## src/rtl/cache_line_writeback_pkg.sv

```systemverilog
// Shared AXI constants, writeback FSM encodings and cache line geometry.
package cache_line_writeback_pkg;

  localparam int unsigned CACHE_LINE_WIDTH = 6;
  localparam int unsigned TAG_WIDTH        = 20;
  localparam int unsigned OFFSET_WIDTH     = CACHE_LINE_WIDTH - 2;
  localparam int unsigned INDEX_WIDTH      = 32 - TAG_WIDTH - CACHE_LINE_WIDTH;
  localparam int unsigned LINE_WORDS       = 1 << OFFSET_WIDTH;
  localparam int unsigned DATA_WIDTH       = 32;

  localparam logic [3:0] AXI_ID     = 4'b0001;
  localparam logic [1:0] BURST_INCR = 2'b01;
  localparam logic [2:0] SIZE_4B    = 3'b010;
  localparam logic [1:0] RESP_OKAY  = 2'b00;

  typedef enum logic [1:0] {
    WB_IDLE = 2'd0,
    WB_ADDR = 2'd1,
    WB_DATA = 2'd2,
    WB_RESP = 2'd3
  } wb_state_e;

  typedef struct packed {
    logic [TAG_WIDTH-1:0]   tag;
    logic [INDEX_WIDTH-1:0] index;
  } wb_line_addr_t;

endpackage

```

## src/rtl/wb_beat_buffer.sv

```systemverilog
// Two-entry FIFO holding prefetched line words until the W channel takes them.
module wb_beat_buffer
  import cache_line_writeback_pkg::*;
(
  input  logic                  clk,
  input  logic                  rst_n,
  input  logic                  push,
  input  logic                  pop,
  input  logic [DATA_WIDTH-1:0] din,
  output logic [DATA_WIDTH-1:0] dout,
  output logic [1:0]            count
);

  logic [DATA_WIDTH-1:0] mem [2];
  logic                  wr_sel;
  logic                  rd_sel;

  always_ff @(posedge clk) begin
    if (!rst_n) begin
      mem[0] <= '0;
      mem[1] <= '0;
      wr_sel <= 1'b0;
      rd_sel <= 1'b0;
      count  <= '0;
    end else begin
      if (push) begin
        mem[wr_sel] <= din;
        wr_sel      <= ~wr_sel;
      end
      if (pop) begin
        rd_sel <= ~rd_sel;
      end
      count <= count + 2'(push) - 2'(pop);
    end
  end

  assign dout = mem[rd_sel];

endmodule

```

## src/rtl/cache_line_writeback.sv

```systemverilog
// Evicts one dirty cache line as a single AXI3 INCR write burst, prefetching
// words from the line storage read port into a 2-entry beat buffer.
module cache_line_writeback
  import cache_line_writeback_pkg::*;
(
  input  logic                    clk,
  input  logic                    rst_n,
  input  logic                    start,
  input  logic [TAG_WIDTH-1:0]    wb_tag,
  input  logic [INDEX_WIDTH-1:0]  wb_index,
  output logic                    busy,
  output logic                    done,
  output logic                    err,
  output logic [OFFSET_WIDTH-1:0] line_roff,
  input  logic [DATA_WIDTH-1:0]   line_rdata,
  output logic [3:0]              awid,
  output logic [31:0]             awaddr,
  output logic [3:0]              awlen,
  output logic [2:0]              awsize,
  output logic [1:0]              awburst,
  output logic                    awvalid,
  input  logic                    awready,
  output logic [3:0]              wid,
  output logic [DATA_WIDTH-1:0]   wdata,
  output logic [3:0]              wstrb,
  output logic                    wlast,
  output logic                    wvalid,
  input  logic                    wready,
  input  logic [3:0]              bid,
  input  logic [1:0]              bresp,
  input  logic                    bvalid,
  output logic                    bready
);

  localparam int unsigned PTR_W = OFFSET_WIDTH + 1;

  wb_state_e             state;
  wb_state_e             state_next;
  wb_line_addr_t         line_addr;
  logic [PTR_W-1:0]      rd_ptr;
  logic                  in_flight;
  logic [OFFSET_WIDTH-1:0] beat_cnt;
  logic [OFFSET_WIDTH-1:0] beat_next;
  logic [1:0]            buf_count;
  logic [1:0]            buf_count_next;
  logic [1:0]            occupancy;
  logic [DATA_WIDTH-1:0] buf_dout;
  logic                  accept;
  logic                  aw_hs;
  logic                  push;
  logic                  pop;
  logic                  b_hs;
  logic                  last_beat;
  logic                  issue;
  logic                  busy_d;
  logic                  awvalid_d;
  logic                  wvalid_d;
  logic                  wlast_d;
  logic                  bready_d;
  logic                  done_d;
  logic                  err_d;
  logic                  bid_unused;

  assign accept    = (state == WB_IDLE) && start;
  assign aw_hs     = awvalid && awready;
  assign pop       = wvalid && wready;
  assign b_hs      = bready && bvalid;
  assign push      = in_flight;
  assign last_beat = pop && (beat_cnt == OFFSET_WIDTH'(LINE_WORDS - 1));
  assign occupancy = buf_count + 2'(in_flight);

  // Prefetch keeps buffer+in-flight at most 2, refilling on the pop cycle.
  assign issue = ((state == WB_ADDR) || (state == WB_DATA)) && !rd_ptr[OFFSET_WIDTH] &&
                 ((occupancy < 2'd2) || ((occupancy == 2'd2) && pop));

  assign buf_count_next = buf_count + 2'(push) - 2'(pop);
  assign beat_next      = accept ? '0 : (pop ? beat_cnt + OFFSET_WIDTH'(1) : beat_cnt);

  wb_beat_buffer u_beat_buf (
    .clk   (clk),
    .rst_n (rst_n),
    .push  (push),
    .pop   (pop),
    .din   (line_rdata),
    .dout  (buf_dout),
    .count (buf_count)
  );

  always_ff @(posedge clk) begin
    if (!rst_n) begin
      state <= WB_IDLE;
    end else begin
      state <= state_next;
    end
  end

  always_comb begin
    state_next = state;
    unique case (state)
      WB_IDLE: if (start)     state_next = WB_ADDR;
      WB_ADDR: if (aw_hs)     state_next = WB_DATA;
      WB_DATA: if (last_beat) state_next = WB_RESP;
      WB_RESP: if (b_hs)      state_next = WB_IDLE;
      default:                state_next = WB_IDLE;
    endcase
  end

  // Output values for the coming cycle, decoded from the next state.
  always_comb begin
    busy_d    = 1'b0;
    awvalid_d = 1'b0;
    wvalid_d  = 1'b0;
    wlast_d   = 1'b0;
    bready_d  = 1'b0;
    done_d    = b_hs;
    err_d     = b_hs && (bresp != RESP_OKAY);
    unique case (state_next)
      WB_IDLE: ;
      WB_ADDR: begin
        busy_d    = 1'b1;
        awvalid_d = 1'b1;
      end
      WB_DATA: begin
        busy_d   = 1'b1;
        wvalid_d = (buf_count_next != 2'd0);
        wlast_d  = wvalid_d && (beat_next == OFFSET_WIDTH'(LINE_WORDS - 1));
      end
      WB_RESP: begin
        busy_d   = 1'b1;
        bready_d = 1'b1;
      end
      default: ;
    endcase
  end

  always_ff @(posedge clk) begin
    if (!rst_n) begin
      busy    <= 1'b0;
      awvalid <= 1'b0;
      wvalid  <= 1'b0;
      wlast   <= 1'b0;
      bready  <= 1'b0;
      done    <= 1'b0;
      err     <= 1'b0;
    end else begin
      busy    <= busy_d;
      awvalid <= awvalid_d;
      wvalid  <= wvalid_d;
      wlast   <= wlast_d;
      bready  <= bready_d;
      done    <= done_d;
      err     <= err_d;
    end
  end

  always_ff @(posedge clk) begin
    if (!rst_n) begin
      line_addr <= '0;
      rd_ptr    <= '0;
      in_flight <= 1'b0;
      beat_cnt  <= '0;
    end else begin
      in_flight <= issue;
      beat_cnt  <= beat_next;
      if (accept) begin
        line_addr <= '{tag: wb_tag, index: wb_index};
        rd_ptr    <= '0;
      end else if (issue) begin
        rd_ptr <= rd_ptr + PTR_W'(1);
      end
    end
  end

  assign line_roff  = rd_ptr[OFFSET_WIDTH-1:0];
  assign awid       = AXI_ID;
  assign awaddr     = {line_addr.tag, line_addr.index, CACHE_LINE_WIDTH'(0)};
  assign awlen      = 4'(LINE_WORDS - 1);
  assign awsize     = SIZE_4B;
  assign awburst    = BURST_INCR;
  assign wid        = AXI_ID;
  assign wdata      = buf_dout;
  assign wstrb      = 4'hF;
  assign bid_unused = ^bid;

endmodule

```

## config.mk

```make
export PLATFORM = ihp-sg13g2
export DESIGN_NAME = cache_line_writeback
export DESIGN_NICKNAME = d
export VERILOG_FILES = /design/src/rtl/cache_line_writeback_pkg.sv /design/src/rtl/wb_beat_buffer.sv /design/src/rtl/cache_line_writeback.sv
export SDC_FILE = /design/constraint.sdc
export NUM_CORES = 1
export LEC_CHECK = 0
export BUFFER_PORTS_ARGS = -buffer_cell sg13g2_buf_1
export CORE_UTILIZATION = 35
export CTS_BUF_LIST = sg13g2_buf_4
export DETAILED_ROUTE_END_ITERATION = 12
export SLEW_MARGIN = 25
export SYNTH_ARGS = -nofsm -noshare
export SYNTH_HDL_FRONTEND = slang
export SYNTH_SLANG_ARGS = --single-unit
export TNS_END_PERCENT = 50
```

## constraint.sdc

```tcl
create_clock -name clk -period 1.17 [get_ports clk]
set_input_delay 0.117 -clock clk [delete_from_list [all_inputs] [get_ports clk]]
set_output_delay 0.117 -clock clk [all_outputs]
set_load 0.02 [all_outputs]
```

==> results of run 1 <==
==> per-layer routing <==
metal   vias up  GRT usage  wire length, µm
Metal3       58      0.104             8810
Metal1     2566          -                -
Metal4        2    0.00108              310
Metal5        -          0               12
Metal2     2026      0.184            12100
==> what timing repair did <==
item                                    CTS  global route
setup buffers                             3             1
gates resized for setup                  39            18
endpoints found under the setup margin   32            32
pin swaps                                 0             0
hold buffers                             64             0
endpoints found under the hold margin    93             0
==> path summary, 6_finish.rpt <==
check,startpoint,endpoint,slack (ns)
worst max register to register,u_beat_buf.wr_sel,u_beat_buf.mem[0][21],0.10
worst min-delay path,wready,beat_cnt[1],0.05
worst max-delay path,flop,wdata[31],-0.006
worst min register to register,u_beat_buf.mem[1][22],u_beat_buf.mem[1][22],0.29
==> power groups by stage <==
stage	Combinational (µW)	Sequential, µW	Clock (µW)
2_1_floorplan	450	5610	0
3_3_place_gp	678	5590	0
3_5_place_dp	683	5590	0
4_1_cts	841	5540	2750
5_1_grt	964	5550	2960
6_report	873	5540	2670
==> cell families (layout without fill, tap and decap cells) <==
logic type | count (synthesis) | after routing
mux | 38 | 38
simple gates | 149 | 149
other cells | 2 | 141
flops | 114 | 114
compound gates | 104 | 104
buf+inv | 143 | 398
xor+xnor | 9 | 9
==> critical path: cells and delay by family, from the launching register on <==
family   cells  cell delay, ns
buf+inv      3            0.28
flops        1            0.21
mux          1            0.19
==> final cells by class <==
type | instances | area, µm² | share of cell area
clock inverter | 14 | 76.2 | 0.00550
timing repair buffer | 264 | 2920 | 0.210
sequential | 114 | 5590 | 0.403
multi-input combinational | 300 | 3160 | 0.228
inverter | 71 | 390 | 0.0281
clock buffer | 49 | 711 | 0.0513
tie | 141 | 1020 | 0.0738
==> per-stage QoR <==
step	setup slack, ns	cells	utilization
floorplan	0.170	698	-
global placement	0.0998	822	0.430
detailed placement	0.105	822	0.430
CTS	-0.0293	952	0.507
global route	-0.0924	953	0.512
finish	-0.00632	953	0.512
==> Yosys cell counts (3+ instances only) <==
| cell | instances |
|---|---|
| nand2_1 | 34 |
| mux2_1 | 38 |
| nand2b_1 | 5 |
| a22oi_1 | 33 |
| and2_1 | 7 |
| xor2_1 | 5 |
| inv_1 | 69 |
| and4_1 | 3 |
| buf_2 | 19 |
| a21oi_1 | 32 |
| o21ai_1 | 35 |
| xnor2_1 | 4 |
| nand3_1 | 67 |
| dfrbpq_1 | 114 |
| buf_4 | 4 |
| and3_1 | 5 |
| nor2_1 | 18 |
| buf_1 | 48 |
==> registers in the layout, summed over array words and instances, names as in the netlist, named ones only <==
register,flops
awaddr,26
awvalid,1
beat_cnt,4
bready,1
busy,1
done,1
err,1
in_flight,1
rd_ptr,5
state,2
u_beat_buf.count,2
u_beat_buf.mem,64
u_beat_buf.rd_sel,1
u_beat_buf.wr_sel,1
wlast,1
wvalid,1
==> results.cfg, run 1 <==
[logic_synthesis]
ys_types = 33
synth_seq_cells = 114
synthFlopType = dfrbpq_1
seq_area_frac_synth = 0.572
synth_area_leader_cell = dfrbpq_1
syn_avg_cell_area_um2 = 17.5
synth-compound-area-share = 0.104
yosys.area.top_type_share = 0.572
synth-simple-area-share = 0.134
synth-xor-area-share = 0.0134
synth.area.mux_share = 0.0706
synth_comb_area_leader = simple AND/OR/NAND/NOR gates
syn_area_um2 = 9770
yosys_warnings = 1
synth_cells = 559
synth_area_leaders = dfrbpq_1 (57%), mux2_1 (7.1%), nand3_1 (6.2%)

[floorplanning]
io_pins = 166
row_count = 43
die_w_um = 202
initial_core_util = 0.361
die_h_um = 202
die-area_um2 = 40800
num_tap_cells = 0
core_area_um2 = 27100

[setup_path]
start_kind = flop
arrival_ns = 1.06
end_kind = output port
critPathRequiredTime_ns = 1.05
critical_path.max_stage_delay_ns = 0.21
crit_top_cell = buf_8
ff2ff_path_depth = 5
worstPathCellList = buf_8, buf_16, mux2_1, buf_8
crit_path_top_delay_cell = dfrbpq_2
critPathKind = reg -> out
path_max_fanout = 8

[finish]
nFillCells = 1561
stdcell_area_um2 = 13900
layout_common_cells = buf_1 (153), tiehi (126), dfrbpq_1 (113)
drive_gt1_frac = 0.110
antennaDiodeCount = 0
finalNetCount = 1011
mostFrequentLayoutCell = buf_1
syn2layout_area_growth_pct = 41.9

[power_and_ir_drop]
pwr-share-clk = 0.294
combPwrFrac = 0.096
powerDensity_nw_per_um2 = 655
switching_share = 0.181
ir_worst_vdd_mv = 15.0
p_seq_frac = 0.610
cell_internal_pwr_uw = 7430
report.power.total_uw = 9080
cellLeakagePower_uw = 0.904
switchingPower_uw = 1650

[clock_network]
cts_tree = built
clockBufferDepth = 3
cts-htree-levels = 5
clk_pin_slew_ns = 0.04
clk_latency_ns = 0.38
cts_buffers = 49
root_buffer = buf_4
cts_sinks = 114

[global_route]
first_global_vias = 4964
antenna_found_initial = 0
grt-ovfl-total = 0
grt_usage = 0.0701
grt_max_degree = 17
grt_first_pass_wirelength_mm = 32.9

[status]
violations = max-fanout violations, negative setup slack
status = finished, violations left

[run]
drv_cap = 0

[worst_hold_path]
hold_depth = 4
hold_class = in -> reg

[placement]
io_buffers = 134
place_congestion = 0.540
place_hpwl_mm = 15.6
dpl-instance-area_um2 = 11600

[sta]
drv_slew = 0
finalHoldViolations = 0
fin_tns_setup_ns = -0.00632
skew_ns = 0.0100
rsz0062_at_grt = yes
fin_crit_ns = 1.18
tightest_slew_ns = 0.230
setup_viol = 1
finalHoldWorstSlack_ns = 0.0536
fin_ws_ns = -0.00632
max_slew_margin = 0.908
fanout_violations = 1
post-route-period-util = 1.01
fmax_mhz = 850

[detailed_routing]
wire_per_inst_um = 22.2
drc = 0
via_per_inst = 4.88
ant_nets = 0
first_pass_iters = 4
first_iter_violations = 184
routed_wl_mm = 21.2
num_vias = 4652
Note: power is estimated with default switching activity, not from simulation.
==> inputs of run 2 (changes only) <==
--- a/config.mk
+++ b/config.mk
@@ -7,7 +7,7 @@
 export LEC_CHECK = 0
 export BUFFER_PORTS_ARGS = -buffer_cell sg13g2_buf_1
 export CORE_UTILIZATION = 35
-export CTS_BUF_LIST = sg13g2_buf_4
+export CTS_BUF_LIST = sg13g2_buf_8
 export DETAILED_ROUTE_END_ITERATION = 12
 export SLEW_MARGIN = 25
 export SYNTH_ARGS = -nofsm -noshare
==> results.cfg, run 2 (synthesis gave the netlist of run 1 again) <==
[worst_hold_path]
hold_class = in -> reg

[finish]
top_register = u_beat_buf.mem
antennaDiodeCount = 0
finish.utilization = 0.514
syn2layout_area_growth_pct = 42.3
finalNetCount = 1002
layout_common_cells = buf_1 (176), tiehi (126), dfrbpq_1 (113)
drive_gt1_frac = 0.0816
largest_reg_flops = 64
nFillCells = 1555
mostFrequentLayoutCell = buf_1

[floorplanning]
num_tap_cells = 0
die_h_um = 202
initial_core_util = 0.361
die-area_um2 = 40800
die_w_um = 202
row_count = 43
io_pins = 166
core_area_um2 = 27100

[clock_network]
cts_sinks = 114
cts_buffers = 49
clk_latency_ns = 0.30
root_buffer = buf_8
clockBufferDepth = 3
clk_pin_slew_ns = 0.02
cts_tree = built
cts-htree-levels = 5

[sta]
fin_tns_setup_ns = 0
finalHoldViolations = 0
drv_slew = 0
fanout_violations = 1
tightest_slew_ns = 0.225
post-route-period-util = 0.955
fmax_mhz = 895
setup_viol = 0
max_slew_margin = 0.910
finalHoldWorstSlack_ns = 0.0228
fin_crit_ns = 1.12
skew_ns = 0.00774

[setup_path]
critPathRequiredTime_ns = 1.05
end_kind = output port
start_kind = flop
path_max_fanout = 7
arrival_ns = 1.00
critPathKind = reg -> out

[global_route]
antenna_found_initial = 0
grt_max_degree = 17
grt_first_pass_wirelength_mm = 32.3
first_global_vias = 4896
grt-ovfl-total = 0
grt_usage = 0.0690

[detailed_routing]
route.metal3.wl_mm = 8.68
first_pass_iters = 4
ant_nets = 0
drc = 0
routed_wl_mm = 20.7
first_iter_violations = 185
num_vias = 4612
via_per_inst = 4.89
highest_layer = Metal4
wire_per_inst_um = 22.0
wl_metal4_um = 302
wirelength_metal2_mm = 11.8

[run]
drv_cap = 0

[power_and_ir_drop]
report.power.total_uw = 10900
cellLeakagePower_uw = 0.905
powerDensity_nw_per_um2 = 783
ir_worst_vdd_mv = 11.5

[placement]
place_hpwl_mm = 15.6
io_buffers = 134
place_congestion = 0.540

[status]
status = finished, violations left
violations = max-fanout violations
## run 2: changes by cell type in the layout (fill, tap and decap cells not counted), sizes merged
cell         before  now
dlygate4sd3      64   57
buf             249  247
## run 2: where the power goes
| group | internal [µW] | switching, µW | total (µW) |
|---|---|---|---|
| Sequential | 5490 | 59.1 | 5550 |
| Combinational | 348 | 465 | 814 |
| Clock | 3090 | 1420 | 4510 |
| Total | 8930 | 1950 | 10900 |
## run 2: path summary, 6_finish.rpt
kind | from | end | slack (ns) | cells after the start
worst max-delay path | flop | wdata[1] | 0.05 | 3
worst min-delay path | line_rdata[17] | u_beat_buf.mem[0][17] | 0.02 | 3
worst max register to register | in_flight | rd_ptr[3] | 0.10 | 5
worst min register to register | u_beat_buf.mem[1][22] | u_beat_buf.mem[1][22] | 0.28 | 2
## run 2: critical path: stages (launching register included)
cell and delay, ns:
dfrbpq_2 0.27, buf_1 0.13, mux2_1 0.18, buf_1 0.13
## run 2: repair_timing
item                                    in CTS  in global routing
resized for setup                            8                 11
endpoints found under the hold margin       79                  2
setup buffers                                0                  2
endpoints found under the setup margin      30                 22
hold buffers                                55                  2
## run 2: layout make-up
cell class	instances	area [µm²]	area share
clock inverters	14	76.2	0.00548
repair buffers	255	2520	0.181
clock buffers	49	1160	0.0831
flip-flops and latches	114	5590	0.402
multi-input cells	300	3160	0.227
tie cells	141	1020	0.0736
inverters	71	390	0.0281
## run 2: metal layers
layer,up-vias,track usage
Metal5,-,0
Metal4,0,0.000541
Metal3,52,0.104
Metal2,2013,0.181
Metal1,2547,-
## run 2: stage by stage
stage	instances	instance area, µm²	setup slack, ns
2_1_floorplan	698	10800	0.170
3_3_place_gp	822	11600	0.0998
3_5_place_dp	822	11600	0.105
4_1_cts	940	13800	-0.0183
5_1_grt	944	13900	-0.0106
6_report	944	13900	0.0531
==> inputs of run 3 (changes only) <==
--- a/config.mk
+++ b/config.mk
@@ -6,9 +6,12 @@
 export NUM_CORES = 1
 export LEC_CHECK = 0
 export BUFFER_PORTS_ARGS = -buffer_cell sg13g2_buf_1
+export CELL_PAD_IN_SITES_DETAIL_PLACEMENT = 1
+export CELL_PAD_IN_SITES_GLOBAL_PLACEMENT = 1
 export CORE_UTILIZATION = 35
 export CTS_BUF_LIST = sg13g2_buf_8
 export DETAILED_ROUTE_END_ITERATION = 12
+export PLACE_DENSITY_LB_ADDON = 0.1
 export SLEW_MARGIN = 25
 export SYNTH_ARGS = -nofsm -noshare
 export SYNTH_HDL_FRONTEND = slang
==> results.cfg, run 3 (synthesis gave the netlist of run 1 again) <==
[clock_network]
cts_buffers = 49
cts_tree = built
clk_latency_ns = 0.30
cts_sinks = 114
clockBufferDepth = 3
post-cts-setup-buffer-count = 0
cts-htree-levels = 5
root_buffer = buf_8
clk_pin_slew_ns = 0.02

[sta]
rsz0062_at_grt = yes
tightest_slew_ns = 0.247
fin_crit_ns = 1.13
skew_ns = 0.00394
fin_ws_ns = 0.0385
setup_viol = 0
finalHoldWorstSlack_ns = 0.0152
drv_slew = 0
fanout_violations = 1
post-route-period-util = 0.967
finalHoldViolations = 0
max_slew_margin = 0.902
fmax_mhz = 884

[finish]
finalNonFillerCells = 932
largest_reg_flops = 64
mostFrequentLayoutCell = buf_1
layout_common_cells = buf_1 (158), tiehi (126), dfrbpq_1 (114)
stdcell_area_um2 = 13700
antennaDiodeCount = 0
nFillCells = 1867
drive_gt1_frac = 0.101
finish.utilization = 0.507
finalNetCount = 990
syn2layout_area_growth_pct = 40.5
top_register = u_beat_buf.mem

[placement]
place_hpwl_mm = 17.2
dpl-instance-area_um2 = 11700
pre_cts_ws_ns = 0.0647
dpl.cell_count = 823
io_buffers = 134
place_congestion = 0.590

[floorplanning]
die_h_um = 202
initial_core_util = 0.361
io_pins = 166
die-area_um2 = 40800
num_tap_cells = 0
core_area_um2 = 27100
row_count = 43
die_w_um = 202

[worst_hold_path]
min_from = line_rdata[24]
hold_path_end = u_beat_buf.mem[1][24]
hold_depth = 3
hold_class = in -> reg

[detailed_routing]
ant_nets = 0
num_vias = 4610
route.metal3.wl_mm = 10.0
routed_wl_mm = 22.7
drc = 0
highest_layer = Metal4
first_iter_violations = 161
first_pass_iters = 4
via_per_inst = 4.95
wire_per_inst_um = 24.3
wl_metal4_um = 29
wirelength_metal2_mm = 12.7

[power_and_ir_drop]
pwr-share-clk = 0.415
switchingPower_uw = 1970
cellLeakagePower_uw = 0.831
powerDensity_nw_per_um2 = 794
p_seq_frac = 0.510
cell_internal_pwr_uw = 8920
combPwrFrac = 0.075
switching_share = 0.181
ir_worst_vdd_mv = 36.9

[global_route]
grt_first_pass_wirelength_mm = 36.0
grt_max_degree = 17
grt_usage = 0.0768
antenna_found_initial = 0
grt-ovfl-total = 0
first_global_vias = 5275

[setup_path]
start_kind = flop
rr_endpoint = rd_ptr[1]
ff2ff_path_depth = 5
arrival_ns = 1.01
worstPathCellList = buf_4, buf_8, mux2_1, buf_2
path_max_fanout = 7
critical_path.max_stage_delay_ns = 0.19
critPathBufInv = 3
critPathRequiredTime_ns = 1.05
reg2reg_from = in_flight
end_kind = output port
crit_path_top_delay_cell = dfrbpq_1
cpLargestDelayFamily = buffers and inverters
critPathKind = reg -> out
rrSetupSlack_ns = 0.11

[status]
violations = max-fanout violations
status = finished, violations left

[run]
drv_cap = 0
-- run 3: worst min-delay path: stages --
cell and delay [ns]:
buf_1 0.07, inv_1 0.04, o21ai_1 0.05
-- run 3: routing by layer --
layer / GRT usage / up-vias
Metal4: 0 / 0
Metal3: 0.121 / 16
Metal5: 0 / -
Metal2: 0.194 / 2070
Metal1: - / 2524
-- run 3: worst max-delay path by stage --
stage                  start                     to  slack [ns]  cells past startpoint
CTS                     flop               wdata[6]       -0.02                      4
global placement       rst_n  u_beat_buf.mem[1][28]         0.1                      7
global route            flop              wdata[20]       -0.03                      4
finish                  flop               wdata[3]        0.04                      4
detailed placement  state[1]             awaddr[25]        0.06                      5
floorplan             wvalid              rd_ptr[0]        0.17                      5
-- run 3: timing repair --
action	in CTS	in global routing
resized for setup	7	23
hold buffers	45	1
setup endpoints to repair	23	40
hold endpoints to repair	56	1
-- run 3: final cells by class --
type                            instances  area [µm²]  share of cell area
Clock buffer                           49        1160              0.0842
Timing Repair Buffer                  243        2340               0.170
Clock inverter                         14        76.2             0.00555
Sequential cell                       114        5580               0.407
Multi-Input combinational cell        300        3160               0.230
Inverter                               71         390              0.0284
Tie cell                              141        1020              0.0745
-- run 3: power groups by stage --
stage | registers [µW] | clock network [µW] | logic [µW]
4_1_cts | 5560 | 4590 | 801
5_1_grt | 5570 | 4820 | 910
2_1_floorplan | 5610 | 0 | 450
6_report | 5560 | 4530 | 815
3_5_place_dp | 5600 | 0 | 702
3_3_place_gp | 5590 | 0 | 691
-- run 3: stage by stage --
step / TNS (ns) / power [µW]
finish: 0 / 10900
global route: -0.319 / 11300
CTS: -0.287 / 10900
detailed placement: 0 / 6300
global placement: 0 / 6280
floorplan: 0 / 6060
